<file path="src/rtl/prince_linear_m_iter.sv">
// ---------------------------------------------------------------------------
// prince_linear_m_iter
//
// Iterative forward PRINCE linear layer M = SR(M'(x)) for a serialized,
// low-area PRINCE datapath. One 16-bit M' chunk is processed per clock, so a
// block takes four RUN cycles. Both sides use a valid/ready handshake.
// Results are bit-exact with a combinational M' followed by forward ShiftRows.
//
// Optional feature (macro PRINCE_M_INV_EN):
//   When defined, the inv_i port exists and its value is latched at accept.
//   inv_i=1 computes M^-1 = M'(SR^-1(x)) using the same datapath: SR^-1 is
//   applied on load and the final SR is skipped. inv_i=0 computes forward M.
//   Latency and handshake are the same in both modes.
//   When undefined, only forward M is built.
//
// Ports:
//   clk        in   1   rising-edge clock
//   rst        in   1   synchronous, active-high reset
//   in_valid   in   1   data_in valid
//   in_ready   out  1   block can accept data_in (IDLE only)
//   data_in    in  64   state; nibble 0 = [63:60] ... nibble 15 = [3:0]
//   inv_i      in   1   inverse select (PRINCE_M_INV_EN only), sampled at accept
//   out_valid  out  1   data_out valid; held until accepted
//   out_ready  in   1   downstream accepts data_out
//   data_out   out 64   M(data_in) (or M^-1 in inverse mode)
// ---------------------------------------------------------------------------
module prince_linear_m_iter (
  input  logic        clk,
  input  logic        rst,
  input  logic        in_valid,
  output logic        in_ready,
  input  logic [63:0] data_in,
`ifdef PRINCE_M_INV_EN
  input  logic        inv_i,
`endif
  output logic        out_valid,
  input  logic        out_ready,
  output logic [63:0] data_out
);

  typedef enum logic [1:0] {
    IDLE = 2'd0,
    RUN  = 2'd1,
    DONE = 2'd2
  } state_t;

  state_t      state_reg;
  logic [1:0]  cnt_reg;
  logic [63:0] work_reg;
  logic [63:0] work_next;
  logic [63:0] sr_work_next;
  logic [63:0] result_next;
  logic [63:0] load_value;
  logic        in_ready_reg;
  logic        out_valid_reg;
  logic [63:0] data_out_reg;
  logic [15:0] chunk_cur;
  logic [15:0] chunk_new;
  logic        chunk_off;

`ifdef PRINCE_M_INV_EN
  logic        mode_reg;
  logic [63:0] srinv_data_in;
`endif

  assign in_ready  = in_ready_reg;
  assign out_valid = out_valid_reg;
  assign data_out  = data_out_reg;

  // M-hat on one 16-bit chunk. Nibble i / bit p both count from the MSB.
  // Output nibble j, bit p is the XOR of input bit p of every nibble i except
  // the single one where (i + j + off) mod 4 == p.
  function automatic logic [15:0] mhat(input logic [15:0] c, input logic off);
    logic [15:0] r;
    r = '0;
    for (int j = 0; j < 4; j++) begin
      for (int p = 0; p < 4; p++) begin
        for (int i = 0; i < 4; i++) begin
          if (((i + j + int'(off)) % 4) != p) begin
            r[15 - 4*j - p] = r[15 - 4*j - p] ^ c[15 - 4*i - p];
          end
        end
      end
    end
    return r;
  endfunction

  // Only the chunk addressed by cnt is transformed each cycle, so a single
  // M-hat instance is shared across all four chunks.
  always_comb begin
    chunk_cur = work_reg[63:48];
    case (cnt_reg)
      2'd0: chunk_cur = work_reg[63:48];
      2'd1: chunk_cur = work_reg[47:32];
      2'd2: chunk_cur = work_reg[31:16];
      2'd3: chunk_cur = work_reg[15:0];
      default: chunk_cur = work_reg[63:48];
    endcase
  end

  // Outer chunks (0,3) use M-hat0, inner chunks (1,2) use M-hat1.
  assign chunk_off = cnt_reg[1] ^ cnt_reg[0];
  assign chunk_new = mhat(chunk_cur, chunk_off);

  always_comb begin
    work_next = work_reg;
    case (cnt_reg)
      2'd0: work_next[63:48] = chunk_new;
      2'd1: work_next[47:32] = chunk_new;
      2'd2: work_next[31:16] = chunk_new;
      2'd3: work_next[15:0]  = chunk_new;
      default: work_next = work_reg;
    endcase
  end

  // ShiftRows is pure wiring: out nibble s = in nibble (5*s mod 16).
  // The last M' chunk and SR are folded into the same edge, so data_out is
  // registered directly from SR(work_next).
  for (genvar gi = 0; gi < 16; gi++) begin : g_sr
    localparam int SR_SRC = (5 * gi) % 16;
    assign sr_work_next[63 - 4*gi -: 4] = work_next[63 - 4*SR_SRC -: 4];
  end

`ifdef PRINCE_M_INV_EN
  // SR^-1: out nibble s = in nibble (13*s mod 16), applied on the way in.
  for (genvar gi = 0; gi < 16; gi++) begin : g_srinv
    localparam int SRI_SRC = (13 * gi) % 16;
    assign srinv_data_in[63 - 4*gi -: 4] = data_in[63 - 4*SRI_SRC -: 4];
  end

  assign load_value  = inv_i ? srinv_data_in : data_in;
  assign result_next = mode_reg ? work_next : sr_work_next;
`else
  assign load_value  = data_in;
  assign result_next = sr_work_next;
`endif

  always_ff @(posedge clk) begin
    if (rst) begin
      state_reg     <= IDLE;
      cnt_reg       <= 2'd0;
      work_reg      <= '0;
      in_ready_reg  <= 1'b1;
      out_valid_reg <= 1'b0;
      data_out_reg  <= '0;
`ifdef PRINCE_M_INV_EN
      mode_reg      <= 1'b0;
`endif
    end else begin
      case (state_reg)
        IDLE: begin
          if (in_valid && in_ready_reg) begin
            work_reg     <= load_value;
            cnt_reg      <= 2'd0;
            in_ready_reg <= 1'b0;
            state_reg    <= RUN;
`ifdef PRINCE_M_INV_EN
            mode_reg     <= inv_i;
`endif
          end
        end

        RUN: begin
          work_reg <= work_next;
          cnt_reg  <= cnt_reg + 2'd1;
          if (cnt_reg == 2'd3) begin
            state_reg     <= DONE;
            out_valid_reg <= 1'b1;
            data_out_reg  <= result_next;
          end
        end

        DONE: begin
          // in_ready stays low here so a new accept never overlaps an emit.
          if (out_ready) begin
            state_reg     <= IDLE;
            out_valid_reg <= 1'b0;
            in_ready_reg  <= 1'b1;
          end
        end

        default: begin
          state_reg     <= IDLE;
          cnt_reg       <= 2'd0;
          in_ready_reg  <= 1'b1;
          out_valid_reg <= 1'b0;
        end
      endcase
    end
  end

endmodule
</file>
<file path="config.mk">
export PLATFORM = asap7
export DESIGN_NAME = prince_linear_m_iter
export DESIGN_NICKNAME = d
export VERILOG_FILES = /design/src/rtl/prince_linear_m_iter.sv
export SDC_FILE = /design/constraint.sdc
export NUM_CORES = 1
export LEC_CHECK = 0
export BUFFER_PORTS_ARGS = -buffer_cell BUFx2_ASAP7_75t_R
export CELL_PAD_IN_SITES_DETAIL_PLACEMENT = 0
export CELL_PAD_IN_SITES_GLOBAL_PLACEMENT = 1
export CORE_ASPECT_RATIO = 0.5
export CORE_MARGIN = 1
export CORE_UTILIZATION = 35
export CORNER = BC
export CTS_CLUSTER_DIAMETER = 5
export CTS_CLUSTER_SIZE = 8
export DETAILED_ROUTE_END_ITERATION = 10
export PLACE_DENSITY = 0.73
export SLEW_MARGIN = 10
export SYNTH_ARGS = -nofsm -noshare
export SYNTH_HDL_FRONTEND = slang
export SYNTH_SLANG_ARGS = --single-unit
</file>
<file path="constraint.sdc">
# times in ps, capacitances in fF
create_clock -name clk -period 230 [get_ports clk]
set_input_delay 23 -clock clk [delete_from_list [all_inputs] [get_ports clk]]
set_output_delay 23 -clock clk [all_outputs]
set_load 2 [all_outputs]
</file>
==> results by group, run 1 <==
Run status
  – Outcome: finished, violations left
  – Violated checks: setup timing

Setup path
  – Kind of critical path: flop to flop
  – Crit-path max cell delay: roughly 45 ps
  – R2R setup slack: -6 ps
  – CP Capture Type: flop
  – Critical path fanouts, max: 7
  – Arr. time, crit path: 284 ps
  – Slowest-stage cell, CP: DFFHQNx2
  – Crit path cell chain: BUFx6f > BUFx12f > OR2x2 > OA211x2 > NOR2x2 > XNOR2x2 > XOR2x2 > OA211x2
  – Most used cell, CP: OA211x2
  – CP required: 278 ps
  – Critical path startpoint category: flop

Synth
  – Post-synth ARST share: 0%
  – Top_reg_cell synth: DFFHQNx1
  – Synth unique cells: 32
  – Sequential area share after synthesis: 33.8%
  – Avg Inst Size Synth: roughly 0.13 sq um
  – Syn Inst Count: 917
  – Mapped Nets: around 990
  – Mapped Area: 116 sq um
  – Synth warnings: 1
  – FF+latch count, synth: 134

Routing
  – Total wire length: approximately 3500 um
  – Vias: 9,924
  – Drt first pass iters: 4
  – Post-DRT Antenna Nets: 0
  – Initial DRC count: 250
  – DRC: 0
  – Vias per cell: 7.77
  – WL/cell: about 2.7 um

Power
  – Switching power: 0.985 mW
  – P_int: 2.30 mW
  – Leak: 105 nW
  – Part of the power in the clock network: 38.8%
  – Peak supply drop: 9.88 mV
  – Combinational share of power: a little under 30%
  – Reg power frac: between 30% and 40%
  – PD cells: 22,600 mW/mm^2
  – Sw Share: 30.0%

STA
  – Fin. max-slew vios: 0
  – Relative slew slack: 40.7%
  – Fin crit period: 236 ps
  – Final Cycle Share: 103%
  – Final worst slack: -5.91 ps
  – RSZ-0062 raised after global routing: true
  – Final Setup Violations: 24
  – Worst-Margin Slew: 190 ps
  – Final hold violations: 0
  – Final TNS setup: -60.2 ps
  – Clock Skew: 10.3 ps
  – Max Clk Rate: 4240 MHz

Global routing
  – All-layer global routing usage: 9.97%
  – Largest net degree at the start of global routing: 76
  – GRT overflow: 0
  – Vias in the first global route: 8,668
  – Global-route wire length before repair: 5020 um

Placement
  – IO Port Bufs: 133
  – Final Wtd Congestion: just over 0.6
  – Detail Placement HPWL: between 2000 and 3000 um
  – Cells after DPL: 1,196
  – Worst Setup Slack post-DPL: -6.94 ps

Hold path
  – Worst Hold Class: input port to flop

Layout
  – Non-filler instance count after layout: approximately 1,300
  – Antenna cells: 0
  – Layout area overhead: 25.8%
  – Final nets: 1,215
  – Share of cells above drive strength 1: a little over half
  – Final design utilization: between 40% and 50%

Clock network
  – # H-tree levels: 4
  – Worst skew pair latency: 64 ps
  – Clock Tree Buf Depth: 2
  – TritonCTS clock tree: built
  – TritonCTS buffer count: 17
  – Clock sinks: 134
  – Clk root buf: BUFx8
  – Worst-path clk slew: 10 ps

Floorplan
  – Initial Util: 35.5%
  – IO Count: 134
  – Die width: approximately 28 um
  – Die Height: 14.9 um
  – Die Area: ~400 sq um
  – Core area: about 330 sq um
  – Row count: 47

Job
  – Max-cap violations: 0
[critical path: cells and delay by family (launching register included)]
| kind | cells | cell delay, ps |
|---|---|---|
| DFF | 1 | 45 |
| xor gates and xnor gates | 2 | 60 |
| buffers and inverters | 2 | 35 |
| AOI/OAI and AO/OA | 2 | 51 |
| and+or+nand+nor | 2 | 28 |
[final timing paths]
check,to,cells past startpoint,start
setup reg to reg,work_reg[50]$_SDFFE_PP0P_,8,cnt_reg[0]$_SDFFE_PP0P_
setup / recovery,work_reg[50]$_SDFFE_PP0P_,8,cnt_reg[0]$_SDFFE_PP0P_
hold / removal,work_reg[49]$_SDFFE_PP0P_,5,data_in[49]
hold reg to reg,data_out[33]$_SDFFE_PP0P_,2,data_out[33]$_SDFFE_PP0P_
[cells in the mapped netlist, types with 8 or more instances]
cell	instances	area share [%]
NOR2x1	30	2.3
AO211x2	18	3.6
OAI21x1	13	1.3
BUFx2	56	3.5
OR3x1	31	2.3
OA22x2	9	1.1
XOR2x2	8	1.1
AND2x2	17	1.3
BUFx3	9	0.68
OR2x2	30	2.3
AO21x1	26	2.0
OA31x2	8	1.5
AND4x1	9	0.79
AND3x1	11	0.83
OA211x2	149	15
OA21x2	54	4.8
NAND2x1	112	8.5
INVx1	124	4.7
XNOR2x2	11	1.5
DFFHQNx1	134	34
AO32x1	24	2.4
[cells by family after synthesis]
logic type	synth area share [%]
AO/OA/AOI/OAI	34.2
AND/OR/NAND/NOR	19.5
buffers and inverters	9.80
flip-flops	33.8
XOR/XNOR	2.79
[metal layers]
metal	GRT usage, %	share of wire (%)	routed length (um)	vias to the layer above
M2	24.9	40	1400	5369
M1	-	-	-	3663
M5	2.99	4.1	144	0
M7	0	0	0	-
M6	0	0	0	0
M3	16.9	42	1450	742
M4	4.37	14	485	150
[per-stage QoR]
step	power [mW]	hold slack, ps	cell area [sq um]
finish	3.28	0.793	145
global route	3.35	0.177	145
CTS	3.24	0.186	143
detailed placement	1.97	38.5	133
global placement	1.96	38.6	133
floorplan	1.75	17.7	116
[layout make-up]
| cell class | count | area (sq um) |
|---|---|---|
| inverter | 125 | 5.55 |
| clock inverter | 8 | 0.729 |
| multi-input combinational | 588 | 65.4 |
| timing repair buffer | 281 | 24.7 |
| fill | 1657 | 180 |
| clock buffer | 24 | 6.47 |
| sequential | 134 | 39.1 |
| tap | 118 | 3.44 |
[cell usage in the layout, fill, tap and decap left out, drive strengths merged, types with 4 or more instances in the layout]
cell / count
AND2: 19
AND3: 11
AND4: 9
AO21: 26
AO211: 18
AO31: 4
AO32: 24
AOI211: 6
BUF: 305
DFFHQN: 134
INV: 133
NAND2: 112
NOR2: 30
OA21: 54
OA211: 149
OA22: 9
OA31: 8
OAI21: 13
OR2: 30
OR3: 31
OR4: 6
XNOR2: 12
XOR2: 8
[repair_timing]
item,in CTS,in global routing
gates cloned,2,2
hold buffers,21,14
setup buffers,3,9
setup endpoints to repair,29,57
hold endpoints to repair,17,14
resized for setup,6,16
pin swaps,2,15
[power groups by stage]
stage               registers (mW)  logic (mW)  clock network [mW]
detailed placement            1.07       0.897                   0
global route                  1.05       0.991                1.31
finish                        1.05       0.962                1.27
floorplan                     1.06       0.685                   0
CTS                           1.05       0.918                1.27
global placement              1.07       0.890                   0
(Power assumes the default switching activity.)
==> run 2, diff against run 1 <==
==> constraint.sdc (replaced) <==
# times in ps, capacitances in fF
create_clock -name clk -period 290 [get_ports clk]
set_input_delay 29 -clock clk [delete_from_list [all_inputs] [get_ports clk]]
set_output_delay 29 -clock clk [all_outputs]
set_load 2 [all_outputs]
==> results by group, run 2 (synthesis gave the netlist of run 1 again) <==
Run status
  – Outcome: complete, no violations

STA
  – Fin. max-slew vios: 0 (unchanged)
  – Final TNS setup: 0 ps (+60.2 ps)
  – Worst-Margin Slew: 142 ps (-47.5 ps)
  – Final Cycle Share: 87.5% (-15 points)
  – Max Clk Rate: 3940 MHz (-7.0%)
  – RSZ-0062 raised after global routing: false
  – Relative slew slack: 55.6% (+15 points)
  – Final hold violations: 0 (unchanged)
  – Clock Skew: 5.27 ps (-5.05 ps)
  – Final Setup Violations: 0 (-100%)
  – Final hold slack: 4.05 ps (+3.25 ps)
  – Fin crit period: 254 ps (+17.8 ps)
  – Final worst slack: 36.3 ps (+42.2 ps)

Clock network
  – Clock Tree Buf Depth: 2 (unchanged)
  – Worst skew pair latency: 60 ps (-4 ps)
  – Setup bufs post-CTS: 0 (-3)
  – # H-tree levels: 4 (unchanged)
  – Worst-path clk slew: 10 ps (about the same)
  – TritonCTS buffer count: 17 (unchanged)
  – Clock sinks: 134 (unchanged)
  – Post-cts resize count: 0 (-6)
  – TritonCTS clock tree: built
  – Hold-fix buffers, CTS: 10 (-52%)
  – Clk root buf: BUFx8

Placement
  – Detail Placement HPWL: 2460 um (-6.9%)
  – Placed Area: 125 sq um (-5.9%)
  – IO Port Bufs: 133 (unchanged)
  – Final Wtd Congestion: 0.600 (-1.2%)
  – Cells after DPL: 1,121 (-6.3%)
  – Worst Setup Slack post-DPL: 40.0 ps (+46.9 ps)

Routing
  – Vias: 9,346 (-5.8%)
  – Post-DRT Antenna Nets: 0 (unchanged)
  – WL/cell: 2.79 um (+2.3%)
  – DRT M2 WL: 1370 um (-2.4%)
  – DRC: 0 (unchanged)
  – WL M4: 379 um (-22%)
  – Initial DRC count: 228 (-8.8%)
  – Routed wl M3: 1370 um (-5.7%)
  – Vias per cell: 8.02 (+3.3%)
  – Drt first pass iters: 4 (unchanged)
  – Total wire length: 3250 um (-6.7%)

Power
  – Design Power: 2.59 mW (-21%)
  – Leak: 91.2 nW (-13%)
  – PD cells: 19,100 mW/mm^2 (-15%)
  – Peak supply drop: 7.28 mV (-26%)

Floorplan
  – Row count: 47 (unchanged)
  – Initial Util: 35.5% (unchanged)
  – Die width: 27.7 um (unchanged)
  – Die Area: 412 sq um (unchanged)
  – Core area: 325 sq um (unchanged)
  – Die Height: 14.9 um (unchanged)
  – IO Count: 134 (unchanged)

Layout
  – Final nets: 1,102 (-9.3%)
  – Final design utilization: 41.5% (-3.2 points)
  – Share of cells above drive strength 1: 49.1% (-5.4 points)
  – Layout area overhead: 16.8%
  – Antenna cells: 0 (unchanged)
  – Final instance area: 135 sq um (-7.2%)
  – Commonest non-fill, non-tap cell in the layout: OA211x2
  – Commonest non-fill, non-tap cells in the layout: 149 x OA211x2, 146 x BUFx2, 133 x DFFHQNx1
  – Non-filler instance count after layout: 1,165 (-8.8%)

Global routing
  – All-layer global routing usage: 9.37% (-0.60 points)
  – Global-route wire length before repair: 4720 um (-6.0%)
  – GRT overflow: 0 (unchanged)
  – Largest net degree at the start of global routing: 87 (+14%)
  – Vias in the first global route: 8,047 (-7.2%)

Setup path
  – CP Capture Type: flop
  – Arr. time, crit path: 303 ps (+19 ps)
  – R2R depth: 7 (-1)
  – Crit Reg-Reg Endpoint: work_reg[50]$_SDFFE_PP0P_
  – Critical path fanouts, max: 34 (+27)
  – FF-to-FF Start: cnt_reg[0]$_SDFFE_PP0P_
  – R2R setup slack: 36 ps (+42 ps)
  – Kind of critical path: flop to flop
  – Critical path startpoint category: flop
  – CP required: 339 ps (+61 ps)

Hold path
  – Hold path depth: 3 (-2)
  – Worst Hold Class: input port to flop
  – Min-Delay Startpoint: data_in[9]
  – Worst Hold Endpoint: work_reg[9]$_SDFFE_PP0P_

Job
  – Max-cap violations: 0 (unchanged)
run 2: cell types whose count changed in the layout (fill, tap and decap cells not counted), sizes merged:
| cell | previous run | this run |
|---|---|---|
| BUF | 305 | 190 |
| CKINVDC | 0 | 3 |
| INV | 133 | 132 |
run 2: final cells by class:
| class | instances | area (sq um) |
|---|---|---|
| well taps | 118 | 3.44 |
| clock inverters | 10 | 1.75 |
| repair buffers | 168 | 13.0 |
| clock buffers | 22 | 6.93 |
| flip-flops and latches | 134 | 39.1 |
| inverters | 125 | 5.51 |
| fillers | 1639 | 190 |
| multi-input cells | 588 | 65.3 |
run 2: report_power, final:
part	total [mW]	internal (mW)	switching, mW
registers	0.846	0.771	0.0750
logic	0.629	0.312	0.316
clock network	1.11	0.720	0.391
run 2: metal layers:
metal | vias up | global-route usage, % | share of wire, %
M7 | - | 0 | 0
M4 | 141 | 3.54 | 12
M1 | 3436 | - | -
M5 | 0 | 2.95 | 4.1
M2 | 5107 | 23.7 | 42
M3 | 662 | 15.9 | 42
M6 | 0 | 0 | 0
run 2: worst max path at each step:
stage          slack (ps)  cells after the start               startpoint                   endpoint
6_report               36                      7  cnt_reg[0]$_SDFFE_PP0P_  work_reg[50]$_SDFFE_PP0P_
5_1_grt                34                      7  cnt_reg[0]$_SDFFE_PP0P_  data_out[39]$_SDFFE_PP0P_
4_1_cts                44                      7  cnt_reg[0]$_SDFFE_PP0P_  data_out[27]$_SDFFE_PP0P_
3_5_place_dp           40                      7  cnt_reg[0]$_SDFFE_PP0P_  data_out[39]$_SDFFE_PP0P_
3_3_place_gp           41                      7  cnt_reg[0]$_SDFFE_PP0P_  data_out[27]$_SDFFE_PP0P_
2_1_floorplan          71                      8  cnt_reg[0]$_SDFFE_PP0P_  data_out[15]$_SDFFE_PP0P_
run 2: critical path: stages (launching register included):
cell	delay (ps)
DFFHQNx2	48
BUFx3	35
OR2x2	29
OA211x2	26
NOR2x1	12
XNOR2x2	31
XOR2x2	29
OA211x2	20
==> run 3, diff against run 2 <==
==> constraint.sdc (replaced) <==
# times in ps, capacitances in fF
create_clock -name clk -period 290 [get_ports clk]
set_input_delay 43.5 -clock clk [delete_from_list [all_inputs] [get_ports clk]]
set_output_delay 43.5 -clock clk [all_outputs]
set_load 2 [all_outputs]
==> results by group, run 3 (synthesis gave the netlist of run 1 again) <==
Run status
  – Outcome: complete, no violations

Clock network
  – Clock sinks: 134 (unchanged)
  – Worst-path clk slew: 10 ps (about the same)
  – Clk root buf: BUFx8
  – TritonCTS clock tree: built
  – Clock Tree Buf Depth: 2 (unchanged)
  – TritonCTS buffer count: 17 (unchanged)
  – Setup bufs post-CTS: 0 (unchanged)
  – Worst skew pair latency: 64 ps (+4 ps)
  – # H-tree levels: 4 (unchanged)

Setup path
  – Arr. time, crit path: 312 ps (+9 ps)
  – CP required: 343 ps (+4 ps)
  – R2R depth: 5 (-2)
  – Critical path fanouts, max: 47 (+38%)
  – Critical path startpoint category: flop
  – CP Capture Type: flop
  – R2R setup slack: 31 ps (-5 ps)
  – Kind of critical path: flop to flop

Routing
  – Post-DRT Antenna Nets: 0 (unchanged)
  – WL/cell: 2.80 um (+0.20%)
  – Routed wl M3: 1380 um (+0.88%)
  – Drt first pass iters: 4 (unchanged)
  – Total wire length: 3220 um (-0.92%)
  – DRT M2 WL: 1380 um (+0.81%)
  – WL M4: 333 um (-12%)
  – Vias: 9,230 (-1.2%)
  – DRC: 0 (unchanged)
  – Initial DRC count: 290 (+27%)
  – Vias per cell: 8.01 (-0.13%)

Layout
  – Final nets: 1,089 (-1.2%)
  – Final instance area: 134 sq um (-0.67%)
  – Commonest non-fill, non-tap cell in the layout: OA211x2
  – Layout area overhead: 16.0%
  – Antenna cells: 0 (unchanged)
  – Final design utilization: 41.2% (-0.28 points)
  – Commonest non-fill, non-tap cells in the layout: 149 x OA211x2, 136 x BUFx2, 133 x DFFHQNx1
  – Share of cells above drive strength 1: 48.5% (-0.64 points)

Power
  – P_int: 1.89 mW (+4.8%)
  – Peak supply drop: 7.76 mV (+6.6%)
  – Combinational share of power: 23.7% (-0.6 points)
  – Switching power: 0.761 mW (-2.7%)
  – Sw Share: 28.7% (-1.5 points)
  – Leak: 91.0 nW (-0.14%)
  – Part of the power in the clock network: 44.4% (+1.4 points)
  – PD cells: 19,800 mW/mm^2 (+3.3%)
  – Reg power frac: 31.9% (-0.8 points)

Placement
  – Detail Placement HPWL: 2420 um (-1.8%)
  – Final Wtd Congestion: 0.585 (-2.4%)
  – IO Port Bufs: 133 (unchanged)
  – Placed Area: 125 sq um (-0.19%)

STA
  – RSZ-0062 raised after global routing: false
  – Final Setup Violations: 0 (unchanged)
  – Clock Skew: 10.4 ps (+5.16 ps)
  – Final TNS setup: 0 ps (unchanged)
  – Worst-Margin Slew: 294 ps (+152 ps)
  – Max Clk Rate: 3870 MHz (-1.9%)
  – Relative slew slack: 8.20% (-47 points)
  – Final Cycle Share: 89.2% (+1.7 points)
  – Fin. max-slew vios: 0 (unchanged)
  – Final hold violations: 0 (unchanged)
  – Fin crit period: 259 ps (+4.92 ps)

Floorplan
  – Initial Util: 35.5% (unchanged)
  – Core area: 325 sq um (unchanged)
  – Die Area: 412 sq um (unchanged)
  – Die Height: 14.9 um (unchanged)
  – IO Count: 134 (unchanged)
  – Die width: 27.7 um (unchanged)
  – Row count: 47 (unchanged)

Global routing
  – Global-route wire length before repair: 4740 um (+0.45%)
  – GRT overflow: 0 (unchanged)
  – All-layer global routing usage: 9.33% (-0.037 points)
  – Vias in the first global route: 8,227 (+2.2%)
  – Largest net degree at the start of global routing: 118 (+36%)

Job
  – Max-cap violations: 0 (unchanged)

Hold path
  – Worst Hold Class: input port to flop
  – Hold path depth: 3 (unchanged)
==> run 3: cell types whose count changed in the layout (fill, tap and decap cells not counted), sizes merged <==
| cell | delta |
|---|---|
| CKINVDC | -2 |
| BUF | -10 |
| INV | -1 |
==> run 3: power groups by stage <==
stage	Combinational, mW	Clock [mW]	Sequential [mW]
floorplan	0.543	0	0.844
global placement	0.612	0	0.864
detailed placement	0.616	0	0.864
CTS	0.619	1.18	0.845
global route	0.647	1.21	0.848
finish	0.628	1.18	0.847
==> run 3: metal layers <==
metal	track usage, %	part of all wire, %	up-vias
M4	2.84	10	148
M1	-	-	3410
M2	23.7	43	5031
M7	0	0	-
M3	16.4	43	641
M5	2.80	3.9	0
M6	0	0	0
==> run 3: worst paths after layout <==
kind,startpoint,endpoint
hold reg to reg,data_out[36]$_SDFFE_PP0P_,data_out[36]$_SDFFE_PP0P_
hold / removal,out_ready,state_reg[1]$_SDFFE_PP0P_
setup reg to reg,cnt_reg[0]$_SDFFE_PP0P_,work_reg[28]$_SDFFE_PP0P_
setup / recovery,cnt_reg[0]$_SDFFE_PP0P_,work_reg[28]$_SDFFE_PP0P_
==> run 3: per-stage QoR <==
stage | hold slack (ps) | std cells | total power, mW | setup WS (ps)
2_1_floorplan | 38.2 | 917 | 1.39 | 71.3
3_3_place_gp | 50.5 | 1119 | 1.48 | 42.0
3_5_place_dp | 51.2 | 1119 | 1.48 | 37.9
4_1_cts | 4.40 | 1152 | 2.64 | 39.1
5_1_grt | 5.54 | 1152 | 2.70 | 30.2
6_report | 7.83 | 1152 | 2.65 | 31.4
==> run 3: repair_timing <==
| item | CTS | global route |
|---|---|---|
| endpoints found under the hold margin | 2 | 0 |
| resized for setup | 0 | 0 |
| hold buffers | 1 | 0 |
==> run 3: area by class of cell <==
class / count / area, sq um
Clock buffer: 25 / 7.87
Clock inverter: 7 / 0.933
Fill cell: 1633 / 191
Inverter: 125 / 5.51
Multi-Input combinational cell: 588 / 65.3
Sequential cell: 134 / 39.1
Tap cell: 118 / 3.44
Timing Repair Buffer: 155 / 12.0
==> run 3: critical path: stages (launching register included) <==
cell,delay (ps)
DFFHQNx2,49
BUFx6f,23
NAND2x1,48
AO21x1,64
NAND2x1,10
OA211x2,31
